File: config.mk
export PLATFORM = asap7
export DESIGN_NAME = fnn_layer_sequencer_flat
export DESIGN_NICKNAME = d
export VERILOG_FILES = /design/src/rtl/fnn_layer_sequencer_if.sv /design/src/rtl/fnn_layer_sequencer.sv /design/src/flat_wrapper.sv
export SDC_FILE = /design/constraint.sdc
export NUM_CORES = 1
export LEC_CHECK = 0
export ABC_AREA = 1
export BUFFER_PORTS_ARGS = -buffer_cell BUFx2_ASAP7_75t_R
export CAP_MARGIN = 20
export CORE_MARGIN = 1.5
export CORE_UTILIZATION = 45
export CORNER = BC
export CTS_CLUSTER_DIAMETER = 50
export DETAILED_ROUTE_END_ITERATION = 8
export GPL_TIMING_DRIVEN = 0
export PLACE_DENSITY = 0.65
export SLEW_MARGIN = 5
export SYNTH_ARGS = -nofsm -noshare
export SYNTH_HDL_FRONTEND = slang
export SYNTH_SLANG_ARGS = --single-unit
export TNS_END_PERCENT = 20
File: constraint.sdc
# times in ps, capacitances in fF
create_clock -name clk -period 510 [get_ports clk]
set_input_delay 25.5 -clock clk [delete_from_list [all_inputs] [get_ports clk]]
set_output_delay 25.5 -clock clk [all_outputs]
set_load 3 [all_outputs]
File: src/rtl/fnn_layer_sequencer_if.sv
// Handshake bundle between the FNN layer sequencer, the input/output streams and the layer chain.
interface fnn_layer_sequencer_if #(
    parameter int SEL_W = 2
);
    logic             in_valid;
    logic             in_ready;
    logic             load_first;
    logic             layer_start;
    logic [SEL_W-1:0] layer_sel;
    logic             layer_done;
    logic             latch_out;
    logic             out_valid;
    logic             out_ready;

    modport master (
        input  in_valid,
        output in_ready,
        output load_first,
        output layer_start,
        output layer_sel,
        input  layer_done,
        output latch_out,
        output out_valid,
        input  out_ready
    );

    modport slave (
        output in_valid,
        input  in_ready,
        input  load_first,
        input  layer_start,
        input  layer_sel,
        output layer_done,
        input  latch_out,
        input  out_valid,
        output out_ready
    );
endinterface

File: src/rtl/fnn_layer_sequencer.sv
// Control FSM for the feed-forward datapath: loads one input vector, runs each layer in turn
// with a watchdog, feeds results back between layers and presents the final result.
module fnn_layer_sequencer #(
    parameter int LAYERS  = 3,
    parameter int TIMEOUT = 4096,
    parameter int CNT_W   = 16
) (
    input  logic                  clk,
    input  logic                  rst,
    input  logic                  abort,
    fnn_layer_sequencer_if.master bus,
    output logic                  busy,
    output logic                  err,
    output logic [CNT_W-1:0]      cycle_count
);
    localparam int SEL_W = (LAYERS > 1) ? $clog2(LAYERS) : 1;
    localparam int WD_W  = $clog2(TIMEOUT + 1);

    localparam logic [SEL_W-1:0] LAST_SEL = SEL_W'(LAYERS - 1);
    localparam logic [WD_W-1:0]  WD_LIMIT = WD_W'(TIMEOUT - 1);
    localparam logic [CNT_W-1:0] CNT_MAX  = '1;

    typedef enum logic [2:0] {
        S_IDLE,
        S_LOAD,
        S_START,
        S_WAIT,
        S_LATCH,
        S_OUTPUT,
        S_ERROR
    } state_t;

    state_t           state_q, state_d;
    logic             in_ready_q, in_ready_d;
    logic             load_first_q, load_first_d;
    logic             layer_start_q, layer_start_d;
    logic             latch_out_q, latch_out_d;
    logic             out_valid_q, out_valid_d;
    logic             busy_q, busy_d;
    logic             err_q, err_d;
    logic [SEL_W-1:0] sel_q, sel_d;
    logic [WD_W-1:0]  wd_q, wd_d;
    logic [CNT_W-1:0] cnt_q, cnt_d;

    logic             accept;
    logic             wd_expire;
    logic [CNT_W-1:0] cnt_inc;

    // in_ready_q is only ever high in IDLE, so this is the whole accept condition.
    assign accept    = bus.in_valid & in_ready_q;
    assign wd_expire = (wd_q + WD_W'(1)) == WD_LIMIT;
    assign cnt_inc   = (cnt_q == CNT_MAX) ? cnt_q : cnt_q + CNT_W'(1);

    // Outputs are computed for the state being entered, so every output comes straight off a flop.
    always_comb begin
        state_d       = state_q;
        sel_d         = sel_q;
        wd_d          = wd_q;
        cnt_d         = cnt_q;
        err_d         = err_q;
        in_ready_d    = 1'b0;
        load_first_d  = 1'b0;
        layer_start_d = 1'b0;
        latch_out_d   = 1'b0;
        out_valid_d   = 1'b0;

        if (abort) begin
            state_d    = S_IDLE;
            sel_d      = '0;
            err_d      = 1'b0;
            in_ready_d = 1'b1;
        end else begin
            case (state_q)
                S_IDLE: begin
                    if (accept) begin
                        state_d      = S_LOAD;
                        sel_d        = '0;
                        // Cleared and already counting the LOAD cycle being entered.
                        cnt_d        = CNT_W'(1);
                        load_first_d = 1'b1;
                    end else begin
                        in_ready_d = 1'b1;
                    end
                end
                S_LOAD: begin
                    state_d       = S_START;
                    layer_start_d = 1'b1;
                    cnt_d         = cnt_inc;
                end
                S_START: begin
                    state_d = S_WAIT;
                    wd_d    = '0;
                    cnt_d   = cnt_inc;
                end
                S_WAIT: begin
                    wd_d  = wd_q + WD_W'(1);
                    cnt_d = cnt_inc;
                    if (bus.layer_done) begin
                        if (sel_q == LAST_SEL) begin
                            state_d     = S_OUTPUT;
                            out_valid_d = 1'b1;
                        end else begin
                            state_d     = S_LATCH;
                            latch_out_d = 1'b1;
                        end
                    end else if (wd_expire) begin
                        state_d = S_ERROR;
                        err_d   = 1'b1;
                        cnt_d   = cnt_q;
                    end
                end
                S_LATCH: begin
                    state_d       = S_START;
                    sel_d         = sel_q + SEL_W'(1);
                    layer_start_d = 1'b1;
                    cnt_d         = cnt_inc;
                end
                S_OUTPUT: begin
                    if (bus.out_ready) begin
                        state_d = S_IDLE;
                    end else begin
                        out_valid_d = 1'b1;
                    end
                end
                S_ERROR: begin
                    state_d = S_ERROR;
                end
                default: begin
                    state_d = S_IDLE;
                end
            endcase
        end

        busy_d = (state_d != S_IDLE);
    end

    always_ff @(posedge clk) begin
        if (rst) begin
            state_q       <= S_IDLE;
            in_ready_q    <= 1'b0;
            load_first_q  <= 1'b0;
            layer_start_q <= 1'b0;
            latch_out_q   <= 1'b0;
            out_valid_q   <= 1'b0;
            busy_q        <= 1'b0;
            err_q         <= 1'b0;
            sel_q         <= '0;
            wd_q          <= '0;
            cnt_q         <= '0;
        end else begin
            state_q       <= state_d;
            in_ready_q    <= in_ready_d;
            load_first_q  <= load_first_d;
            layer_start_q <= layer_start_d;
            latch_out_q   <= latch_out_d;
            out_valid_q   <= out_valid_d;
            busy_q        <= busy_d;
            err_q         <= err_d;
            sel_q         <= sel_d;
            wd_q          <= wd_d;
            cnt_q         <= cnt_d;
        end
    end

    assign bus.in_ready    = in_ready_q;
    assign bus.load_first  = load_first_q;
    assign bus.layer_start = layer_start_q;
    assign bus.layer_sel   = sel_q;
    assign bus.latch_out   = latch_out_q;
    assign bus.out_valid   = out_valid_q;
    assign busy            = busy_q;
    assign err             = err_q;
    assign cycle_count     = cnt_q;
endmodule

File: src/flat_wrapper.sv
// flat-port wrapper written by rule: the top's interface ports become plain ports
module fnn_layer_sequencer_flat 
#(
    parameter int LAYERS  = 3,
    parameter int TIMEOUT = 4096,
    parameter int CNT_W   = 16
)
  (clk, rst, abort, busy, err, cycle_count, bus_in_valid, bus_in_ready, bus_load_first, bus_layer_start, bus_layer_sel, bus_layer_done, bus_latch_out, bus_out_valid, bus_out_ready);
  fnn_layer_sequencer_if #(.SEL_W(2)) bus_i ();
  input  logic clk;
  input  logic rst;
  input  logic abort;
  output logic busy;
  output logic err;
  output logic [CNT_W-1:0] cycle_count;
  input wire logic [$bits(bus_i.in_valid)-1:0] bus_in_valid;
  output wire logic [$bits(bus_i.in_ready)-1:0] bus_in_ready;
  output wire logic [$bits(bus_i.load_first)-1:0] bus_load_first;
  output wire logic [$bits(bus_i.layer_start)-1:0] bus_layer_start;
  output wire logic [$bits(bus_i.layer_sel)-1:0] bus_layer_sel;
  input wire logic [$bits(bus_i.layer_done)-1:0] bus_layer_done;
  output wire logic [$bits(bus_i.latch_out)-1:0] bus_latch_out;
  output wire logic [$bits(bus_i.out_valid)-1:0] bus_out_valid;
  input wire logic [$bits(bus_i.out_ready)-1:0] bus_out_ready;
  assign bus_i.in_valid = bus_in_valid;
  assign bus_in_ready = bus_i.in_ready;
  assign bus_load_first = bus_i.load_first;
  assign bus_layer_start = bus_i.layer_start;
  assign bus_layer_sel = bus_i.layer_sel;
  assign bus_i.layer_done = bus_layer_done;
  assign bus_latch_out = bus_i.latch_out;
  assign bus_out_valid = bus_i.out_valid;
  assign bus_i.out_ready = bus_out_ready;
  fnn_layer_sequencer #(.LAYERS(LAYERS), .TIMEOUT(TIMEOUT), .CNT_W(CNT_W)) u_core (.clk(clk), .rst(rst), .abort(abort), .bus(bus_i), .busy(busy), .err(err), .cycle_count(cycle_count));
endmodule
==> results summary, run 1 <==
The clock tree buffer depth is 2. By startpoint and endpoint, the worst setup path is classified as reg2reg. Clock tree synthesis selected as its root buffer the cell BUFx2_ASAP7_75t_R. Routability-driven placement finished with a final weighted congestion of 0.519.

The M4 routed wirelength came out at 40 µm. Entering global routing, the biggest net connects 13 pins. The flow ran to the end, and the final reports show no timing, DRC or antenna violations.

The proportion of layout cells with a drive suffix above 1 is 28.6%. The most common cell after layout, fill and taps aside is INVx1_ASAP7_75t_R. The cell area after synthesis came out at 39.2 µm². The layout overhead on the synthesized area came out at 12.4%. STA classifies the critical path startpoint as a register. The initial core utilization came out at 46.0%.

The shortest period the worst path allows came out at 298 ps. In this run the tightest slew margin relative to its limit is 75.7%. The number of vias per cell after detailed routing is 5.93. The routed wire length per instance came out at 1.50 µm. The worst-path maximum fanout is 10. By area the synthesized netlist is led by DFFHQNx1_ASAP7_75t_R, NAND2x1_ASAP7_75t_R, INVx1_ASAP7_75t_R, AOI21x1_ASAP7_75t_R, OAI21x1_ASAP7_75t_R.

The critical path buffer and inverter count is 1. In this run the critical register-to-register path is launched from u_core.cycle_count[0]. The number of nets in the synthesized netlist came out at 344. The final count of negative-setup-slack endpoints is 0.

The critical path starts at u_core.cycle_count[0]. Setup repair after global routing left no endpoint under its margin. The count of filler cells inserted in the layout came out at 465. The wire length after detailed routing came out at 666 µm. The worst-case IR drop observed on VDD is 1.33 mV. TritonCTS built the clock tree. In the synthesized netlist, the number of instances is 338.

The final clock period utilization by the worst path is 58.4%. The height of the die is 12.3 µm. The clock-pin slew on the worst setup and hold paths came out at 30 ps. The M3 wirelength from detailed routing is 320 µm. The transition time of the tightest slew-check pin came out at 77.8 ps.

The min-delay analysis places its worst path in the category in2reg. The synthesized design contains 41 register bits. The total global-route track usage came out at 5.62%.

The worst hold path begins at rst. The area fraction of the dominant cell type after synthesis came out at 30.5%. The number of core rows is 34. In the final timing run, aggregate negative setup slack is 0 ps. The M4 track demand over resource is 1.42%.

The number of cells upsized or downsized after cts came out at 0. The flop-to-flop setup slack came out at 212 ps. The total power per unit cell area came out at 4610 mW/mm². After synthesis, flip-flops and latches occupy 30.5% of the total area. The top cell type by total area after synthesis is DFFHQNx1_ASAP7_75t_R. For this run, global-route usage on M3 was measured as 11.3%. The maximum level of the CTS H-tree is 2.

The via count of the first global-routing pass came out at 2576. The tool flagged a number of max-cap violations equal to 0. The number of ports placed on the die boundary came out at 31.

Traced cell by cell, the critical path runs through NOR2x2 > NAND2x1 > NOR3x1 > NAND3x1 > NOR3x2 > NAND3x1 > NOR2x2 > NOR2x2 > BUFx12f > NAND2x1 > AOI21x1. For this run, the number of Yosys warnings is 1. Port buffering added 29 buffers. The number of antenna cells inserted came out at 0. The leakage power figure came out at 27.0 nW. Before antenna repair, the detailed router went through 3 iterations. The total via count after detailed routing came out at 2639. The upper clock frequency limit came out at 3360 MHz. The detailed router put a total of 284 µm of wire on M2. The post-route DRC violation count came out at 0.

The first-iteration detailed-routing DRC count is 62. The kind of cell with the highest combined delay along the critical path is simple AND/OR/NAND/NOR gates. Summed over all nets, the half-perimeter wirelength after detailed placement is 516 µm. The number of hold violations in the final report is 0. STA puts the critical path data arrival time at 325 ps. The critical path's slowest cell is DFFHQNx1_ASAP7_75t_R. Global routing used 13.1% of the available M2 tracks.

The number of nets with antenna violations after detailed routing came out at 0. Setup slack closes at 212 ps. At the end of the flow, the number of nets in the layout was 382.

The register cell area after layout came out at 12.0 µm². The number of distinct library cells after synthesis came out at 30. Summing all multi-input logic gate instances after layout gives 23.2 µm². Measured along the x axis, the die boundary spans 12.3 µm. The delay of the slowest cell on the worst path is 54 ps. The dominant cell type by count on the critical path is NOR2x2_ASAP7_75t_R. Prior to clock tree synthesis, the placed netlist has a worst setup slack of 215 ps. Dividing the synthesized area by the synthesized cell count gives 0.116 µm². The clock buffer count from CTS came out at 5. The die covers 152 µm². The clock drives 41 sinks. The critical path data required time is 537 ps. Summed over all layers, the global routing overflow is 0. M2 is the most crowded layer. The core outline area came out at 85.3 µm². The max-slew violation count is 0.

The clock latency on the worst-skew pair is 40 ps. The top cell types in the final layout, fill and taps aside, are INVx1_ASAP7_75t_R, BUFx2_ASAP7_75t_R, NAND2x1_ASAP7_75t_R, DFFHQNx1_ASAP7_75t_R, NOR2x1_ASAP7_75t_R. The worst setup path is captured at a register.

The clock skew after layout came out at 5.07 ps. The first global-routing pass estimated 1.14 mm of wire.
layout make-up:
type                       count  area share (%)
buffer                        11            2.61
clock buffer                   7            1.26
clock inverter                 1           0.165
inverter                      65            6.55
multi-input combinational    221            52.7
sequential                    41            27.1
tap                           68            4.50
timing repair buffer          31            5.12
sequential cells by signal (all words and copies together), names as in the netlist:
name and flops:
u_core.bus.load_first 1, u_core.cycle_count 16, u_core.wd_q 13, u_core.bus.out_valid 1, u_core.bus.layer_start 1, u_core.bus.in_ready 1, u_core.busy 1, u_core.bus.layer_sel 2
u_core.bus.latch_out 1, u_core.err 1, u_core.state_q 3
cell families (layout without fill, tap and decap cells):
logic type,after synthesis,in the layout,synth area share [%]
AO/OA/AOI/OAI,81,81,23.0
XOR/XNOR,4,4,1.64
buffers and inverters,76,115,10.3
flip-flops,41,41,30.5
AND/OR/NAND/NOR,136,136,34.6
layer usage:
metal  vias to the layer above  share of wire (%)
M1                        1143                  -
M2                        1393                 43
M3                          82                 48
M4                          21                6.0
M5                           0                3.2
M6                           0                  0
M7                           -                  0
where the power goes:
part	switching (mW)	internal, mW	total [mW]
combinational	0.0114	0.00673	0.0182
sequential	0.000696	0.121	0.122
clock	0.0414	0.0216	0.0631
total	0.0536	0.150	0.203
tightest hold or removal path: cells and delay by family:
kind	cells	cell delay (ps)
AOI/OAI and AO/OA	1	6
buffers and inverters	2	24
final timing paths:
| path | end | depth (start not counted) |
|---|---|---|
| setup / recovery | u_core.cycle_count[8] | 11 |
| hold / removal | u_core.cycle_count[1] | 3 |
| setup reg to reg | u_core.cycle_count[8] | 11 |
| hold reg to reg | u_core.bus.load_first | 2 |
stage by stage:
step / instance area (µm²) / instances / power, mW / util [%] / hold WS (ps)
floorplan: 39.2 / 338 / 0.141 / - / 26.2
global placement: 43.3 / 435 / 0.145 / 50.8 / 35.8
detailed placement: 43.3 / 435 / 0.145 / 50.8 / 36.0
CTS: 44.1 / 445 / 0.205 / 51.7 / 2.32
global route: 44.1 / 445 / 0.209 / 51.7 / 2.75
finish: 44.1 / 445 / 0.203 / 51.7 / 4.05
repair_timing:
item	in CTS	in global routing
hold endpoints to repair	6	0
setup buffers	0	0
hold buffers	2	0
synthesized netlist by cell type (all sizes together):
cell type / instances
AOI211: 1
AND3: 15
AO22: 5
NAND2: 48
NOR2: 33
AND5: 1
XOR2: 4
NOR3: 5
AO21: 16
OR2: 1
NAND3: 5
AO32: 2
OA21: 7
OA211: 5
OR3: 1
DFFHQN: 41
AND2: 24
AOI21: 23
AND4: 2
OR4: 1
OAI21: 22
BUF: 11
INV: 65
Power figures use the tool's default switching activity.
==> run 2: changes to the inputs <==
Clock period 510 ps to 310 ps, I/O delays scaled along.
==> run 2 against run 1 <==
Worst setup slack got worse by 200 ps. Clock power grew 63%. Sequential share of layout area decreased by 0.15 points. Critical path type unchanged. Count of clock-buffer cells in the layout is the same. Combinational power is 70% higher. Register-to-register slack got worse by 200 ps. Cell count increased by 0.90%.
==> results summary, run 2 (synthesis results as in run 1) <==
The detailed placement HPWL is 516 µm. In this run, the clock network consumes 30.9% of the power. For this design the ratio of total power to cell area is 7550 mW/mm². The kind of launch point of the worst setup path is a register.

The upper clock frequency limit came out at 3370 MHz. The post-route netlist has 29.7% of its cells at a drive strength greater than 1. The share of power burned in registers is 59.9%.

The initial core utilization is 46.0%. The number of core rows came out at 34. The floorplan step set the die height to 12.3 µm. The top cell types in the final layout, fill and taps aside, are INVx1_ASAP7_75t_R, BUFx2_ASAP7_75t_R, NAND2x1_ASAP7_75t_R, DFFHQNx1_ASAP7_75t_R, NOR2x1_ASAP7_75t_R. At the worst endpoint, the arrival time is 324 ps.

The largest net degree at the start of global routing is 13. The worst-case IR drop observed on VDD is 2.25 mV. The clock buffer count from CTS came out at 5. The top metal layer carrying routed signals is M5. The minimum setup slack after placement is 15.4 ps.

The number of hold violations in the final report is 0. The number of cells on the worst reg-to-reg path is 12. Counting buffers and inverters, the worst setup path is 12 cells deep. STA classifies the critical path endpoint as a register. The floorplan step defined a die boundary enclosing 152 µm². Setup repair after global routing left no endpoint under its margin. The summed negative setup slack over all endpoints came out at 0 ps. The number of nets in the finished design is 386.

The switching power summed over all nets is 0.0881 mW. The last weighted congestion value of the routability-driven placer is 0.519. The die width is 12.3 µm. For this run the aggregate overflow at the end of global routing stands at 0. The kind of cell with the highest combined delay on the critical path is simple AND/OR/NAND/NOR gates. The worst setup margin is 13.3 ps. The final count of negative-setup-slack endpoints came out at 0.

Detailed routing inserted a total of 2656 vias. The number of nets with antenna violations after detailed routing came out at 0. The total global-route track usage is 5.66%.

The wire length after detailed routing came out at 672 µm. The clock skew after layout is 5.07 ps. The flip-flop count of the largest register, all copies and words added is 16. The worst path uses 95.7% of the clock period. On the critical path, the stage with the largest delay is an instance of DFFHQNx1_ASAP7_75t_R. The number of max-capacitance violations reported is 0. The via count of the first global-routing pass came out at 2596. The critical path data required time is 337 ps. The number of cells after detailed placement came out at 435.

The buffer count from post-CTS setup fixing is 0. The internal power of the cells totals 0.247 mW. The first global-routing pass estimated 1.15 mm of wire.

Net switching is 26.3% of the power. The dominant cell type by count on the critical path is NOR2x2_ASAP7_75t_R. TritonCTS built the clock tree.

The max-slew violation count is 0. The combinational fraction of design power is 9.2%. The core outline area came out at 85.3 µm². The delay of the slowest cell on the worst path came out at 53 ps.

The critical path buffer and inverter count is 1. The number of antenna cells inserted is 0. The number of port buffers came out at 29. The leakage power figure is 27.2 nW. The routed length on M2 is 287 µm. The maximum level of the CTS H-tree came out at 2. The clock root buffer master is BUFx2_ASAP7_75t_R. The utilization after layout came out at 52.1%. The M4 routed wirelength is 40 µm. The routed wire length per instance is 1.50 µm. The worst setup path is of the reg2reg kind. The worst slew margin relative to its limit is 75.7%. For this run, the number of standard cells in the final layout without fillers is 449.

Leaving out fill and tap cells, the most frequent cell in the layout is INVx1_ASAP7_75t_R. The hold slack came out at 6.92 ps. The worst hold path cell count came out at 4. The critical path goes through NOR2x2 > NAND2x2 > NOR2x2 > NAND2x2 > XOR2x2 > NOR2x1 > NAND2x1 > OAI21x1 > NOR2x2 > BUFx12f > NAND2x1 > AOI21x1.

The post-route DRC violation count came out at 0. The shortest period the worst path allows is 297 ps. After detailed routing, the number of vias per cell comes to 5.92.

The clock passes through at most 2 buffers. The layout overhead on the synthesized area came out at 13.2%. The first-iteration detailed-routing DRC count is 67. Clock latency on the worst-skew pair, taken at its later pin, is 40 ps. The M3 wirelength from detailed routing is 323 µm. The count of filler cells inserted in the layout came out at 466.

The tightest min-delay check is of the in2reg type. The transition time of the tightest slew-check pin is 77.8 ps. For this run, the detailed router's first-pass iteration total came to 3. The flow ran to the end, and the final reports show no timing, DRC or antenna violations. The clock-pin slew on the worst setup and hold paths came out at 29 ps.

In this run the count of I/O pins placed on the die edge is 31. The number of sinks driven by the clock tree is 41. The worst-path maximum fanout came out at 10.
[run 2: cell count changes in the layout (fill, tap and decap cells not counted)]
cell / previous run / this run
BUFx2_ASAP7_75t_R: 44 / 48
DFFHQNx1_ASAP7_75t_R: 41 / 40
DFFHQNx2_ASAP7_75t_R: 0 / 1
[run 2: path summary, 6_finish.rpt]
kind / start / slack (ps) / endpoint
setup / recovery: u_core.wd_q[0] / 13 / u_core.cycle_count[8]
hold / removal: rst / 7 / u_core.state_q[1]
setup reg to reg: u_core.wd_q[0] / 13 / u_core.cycle_count[8]
hold reg to reg: u_core.bus.in_ready / 44 / u_core.bus.load_first
[run 2: power groups by stage]
| stage | registers, mW | logic, mW | clock network, mW |
|---|---|---|---|
| 6_report | 0.201 | 0.0310 | 0.103 |
| 5_1_grt | 0.201 | 0.0325 | 0.112 |
| 4_1_cts | 0.201 | 0.0312 | 0.106 |
| 3_5_place_dp | 0.209 | 0.0294 | 0 |
| 3_3_place_gp | 0.209 | 0.0294 | 0 |
| 2_1_floorplan | 0.209 | 0.0238 | 0 |
[run 2: worst min-delay path, stage by stage]
cell and delay, ps:
BUFx2_ASAP7_75t_R 11, BUFx6f_ASAP7_75t_R 12, NOR2x1_ASAP7_75t_R 7, OA21x2_ASAP7_75t_R 13
[run 2: area by class of cell]
type,count,area [µm²],area share [%]
buffer,11,1.15,2.59
clock buffer,7,0.554,1.25
clock inverter,1,0.0729,0.164
multi-input combinational,221,23.2,52.3
timing repair buffer,35,2.55,5.75
sequential,41,12.0,27.0
tap,68,1.98,4.46
inverter,65,2.89,6.50
[run 2: what timing repair did]
| action | CTS | global route |
|---|---|---|
| endpoints found under the hold margin | 8 | 0 |
| resized for setup | 0 | 1 |
| hold buffers | 6 | 0 |
| setup endpoints to repair | 0 | 2 |
[run 2: through the flow]
step	area (µm²)	power (mW)
final	44.4	0.335
after global routing	44.4	0.345
after CTS	44.4	0.338
after detailed placement	43.3	0.238
after global placement	43.3	0.238
after floorplan	39.2	0.232
[run 2: metal layers]
metal	global-route usage [%]	vias to the layer above
M7	0	-
M6	0	0
M5	1.33	0
M4	1.42	23
M3	11.3	73
M2	13.3	1409
M1	-	1151
==> run 3: changes to the inputs <==
==> constraint.sdc (replaced) <==
# times in ps, capacitances in fF
create_clock -name clk -period 310 [get_ports clk]
set_input_delay 0 -clock clk [delete_from_list [all_inputs] [get_ports clk]]
set_output_delay 0 -clock clk [all_outputs]
set_load 3 [all_outputs]
==> run 3 against run 2 <==
Cell count increased by 1.3%. Sequential cell count unchanged. Largest cell class unchanged. Maximum frequency grew 0.18%. Register-to-register slack about the same. Clock power about the same. Critical path type unchanged. Worst setup slack improved by 0.52 ps. Global-route usage about the same. Routed wire length is 0.60% higher. Critical path depth stayed put. Via count is 2.5% higher. Die area unchanged. Utilization increased by 0.51 points.
==> results summary, run 3 (synthesis results as in run 1) <==
The switching power summed over all nets is 0.0880 mW. Of all nets on the critical path, the largest fanout is 10. On the critical path, the stage with the largest delay is an instance of DFFHQNx1_ASAP7_75t_R. The buffer count from post-CTS setup fixing came out at 0.

Using the TritonRoute via totals, the vias-per-cell ratio works out to 5.98. The proportion of layout cells with a drive suffix above 1 came out at 30.7%. The worst hold path cell count is 5. At the pin with the least slew margin, the transition time is 77.9 ps. The clock-pin slew on the worst setup and hold paths came out at 28 ps. Clock latency on the worst-skew pair, taken at its later pin, is 40 ps.

The highest ir drop seen on vdd came out at 2.25 mV. Entering global routing, the biggest net connects 13 pins. In this run the most critical hold path is launched from bus_in_valid. The part of the total power dissipated in the clock network is 30.7%. In this run the deepest clock path goes through 2 buffers. The total power per unit cell area came out at 7500 mW/mm².

The path class of the tightest hold or removal check is in2reg. The die width came out at 12.3 µm. The max-slew violation count came out at 0.

The clock skew after layout is 5.21 ps. The aggregate global routing overflow came out at 0. Across every metal layer, demand over resource in global routing totals 5.68%.

The clock tree from TritonCTS is done. After floorplanning, the core was divided into 34 placement rows. The detailed placement HPWL came out at 516 µm. The core outline area is 85.3 µm². The arrival time of data at the critical path endpoint came out at 323 ps. The count of filler cells inserted in the layout came out at 466. The via count of the first global-routing pass came out at 2627. In the layout the commonest cells are INVx1_ASAP7_75t_R, BUFx2_ASAP7_75t_R, NAND2x1_ASAP7_75t_R, DFFHQNx1_ASAP7_75t_R, NOR2x1_ASAP7_75t_R. The number of max-capacitance violations reported is 0.

The first global-routing pass estimated 1.15 mm of wire. Summing all multi-input logic gate instances after layout gives 23.2 µm². For this run, the slowest stage of the critical path takes 53 ps. The number of port buffers came out at 29. The worst path needs 296 ps of the cycle, external delays included.

The number of nets in the finished design came out at 392. The kind of end point of the critical path is a register. Setup repair after global routing left no endpoint under its margin. The critical path goes through NOR2x2 > NAND2x2 > NOR2x2 > NAND2x2 > XOR2x2 > NOR2x1 > NAND2x1 > OAI21x1 > NOR2x2 > BUFx12f > NAND2x1 > AOI21x1. In this run switching power makes up 26.2% of total power. The maximum level of the CTS H-tree came out at 2. Clock tree synthesis selected as its root buffer the cell BUFx2_ASAP7_75t_R. The endpoint of the worst register-to-register path is u_core.cycle_count[8].

The number of cells traversed by the worst register-to-register path came out at 12. The kind of cell with the highest combined delay along the critical path is simple AND/OR/NAND/NOR gates. The internal power contribution is 0.248 mW.

The initial utilization of the core area, before any placement, comes to 46.0%. The height of the die is 12.3 µm. The routed length on M2 came out at 291 µm. The total number of cells along the worst setup path is 12. The layout overhead on the synthesized area came out at 14.3%. Setup violations remaining at the end of the flow were counted as 0. The M4 routed wirelength is 39 µm. The number of antenna cells inserted came out at 0.

The first-iteration detailed-routing DRC count came out at 84. The number of hold violations in the final report is 0. The library cell used most frequently in the layout, excluding fill and tap cells, is INVx1_ASAP7_75t_R. The share of power burned in registers came out at 59.8%. The worst hold path terminates at u_core.bus.load_first. By startpoint and endpoint, the worst setup path is classified as reg2reg. The routed layout has 2722 vias. The number of iterations in the first detailed-routing pass came out at 3. The final clock period utilization by the worst path is 95.5%. The number of nets with antenna violations after detailed routing came out at 0.

The register with the most flip-flops in the layout has 16 of them. The number of clock buffers added by TritonCTS is 5. In the post-route analysis, the smallest setup slack over all paths is 13.9 ps.

The combinational fraction of design power came out at 9.6%. Together, buffers and inverters on the worst path number 1. The die area came out at 152 µm². The flow ran to the end, and the final reports show no timing, DRC or antenna violations. The leakage power figure is 27.5 nW. After detailed routing, no signal wire sits above M5.

The last weighted congestion value of the routability-driven placer is 0.519. The worst setup path is launched from a register. Measured against its own limit, the worst slew margin works out to 75.6%. In the routed design, unresolved DRC markers number 0. The routed wire length per instance came out at 1.49 µm. The critical path data required time is 337 ps.

The M3 wirelength from detailed routing is 324 µm. The number of ports placed on the die boundary came out at 31. The startpoint identified for the worst register-to-register timing path is u_core.wd_q[0].

The minimum setup slack after placement is 15.4 ps. Clock tree synthesis found a total of 41 sinks. Registers take 12.0 µm². The flop-to-flop setup slack came out at 14 ps. The upper clock frequency limit is 3380 MHz.

Summed over all layers, the routed wires come to 676 µm. For the final routed database, the setup TNS stands at 0 ps. Counting stages on the worst path, the most repeated cell is NOR2x2_ASAP7_75t_R.
==> run 3: layer usage <==
metal / track usage, % / vias up
M1: - / 1163
M2: 13.3 / 1445
M3: 11.4 / 93
M4: 1.42 / 21
M5: 1.33 / 0
M6: 0 / 0
M7: 0 / -
==> run 3: what timing repair did <==
| action | CTS | global route |
|---|---|---|
| resized for setup | 0 | 1 |
| endpoints found under the hold margin | 23 | 0 |
| hold buffers | 12 | 0 |
| endpoints found under the setup margin | 0 | 2 |
==> run 3: through the flow <==
stage | util, % | instances | hold WS, ps | area [µm²] | power, mW
2_1_floorplan | - | 338 | 0.677 | 39.2 | 0.232
3_3_place_gp | 50.8 | 435 | 10.3 | 43.3 | 0.238
3_5_place_dp | 50.8 | 435 | 10.5 | 43.3 | 0.238
4_1_cts | 52.6 | 455 | 4.49 | 44.8 | 0.339
5_1_grt | 52.6 | 455 | 4.82 | 44.8 | 0.346
6_report | 52.6 | 455 | 6.47 | 44.8 | 0.336
==> run 3: worst min-delay path: stages <==
cell and delay, ps:
BUFx2_ASAP7_75t_R 10, BUFx2_ASAP7_75t_R 13, BUFx2_ASAP7_75t_R 13, AND4x1_ASAP7_75t_R 11, BUFx2_ASAP7_75t_R 12
==> run 3: layout make-up <==
type | count | share of cell area (%)
repair buffers | 41 | 6.66
well taps | 68 | 4.42
plain buffers | 11 | 2.57
flip-flops and latches | 41 | 26.7
multi-input cells | 221 | 51.8
inverters | 65 | 6.44
clock inverters | 1 | 0.163
clock buffers | 7 | 1.24
==> run 3: how the worst max path moves through the flow <==
stage | startpoint | end
after floorplan | u_core.wd_q[0] | u_core.cycle_count[10]
after global placement | u_core.wd_q[0] | u_core.cycle_count[8]
after detailed placement | u_core.wd_q[0] | u_core.cycle_count[9]
after CTS | u_core.cycle_count[0] | u_core.cycle_count[8]
after global routing | u_core.wd_q[0] | u_core.cycle_count[9]
final | u_core.wd_q[0] | u_core.cycle_count[8]
==> run 3: power groups by stage <==
stage               sequential (mW)  combinational [mW]  clock [mW]
detailed placement            0.209              0.0294           0
floorplan                     0.209              0.0238           0
global route                  0.201              0.0337       0.111
global placement              0.209              0.0294           0
CTS                           0.201              0.0324       0.106
finish                        0.201              0.0322       0.103
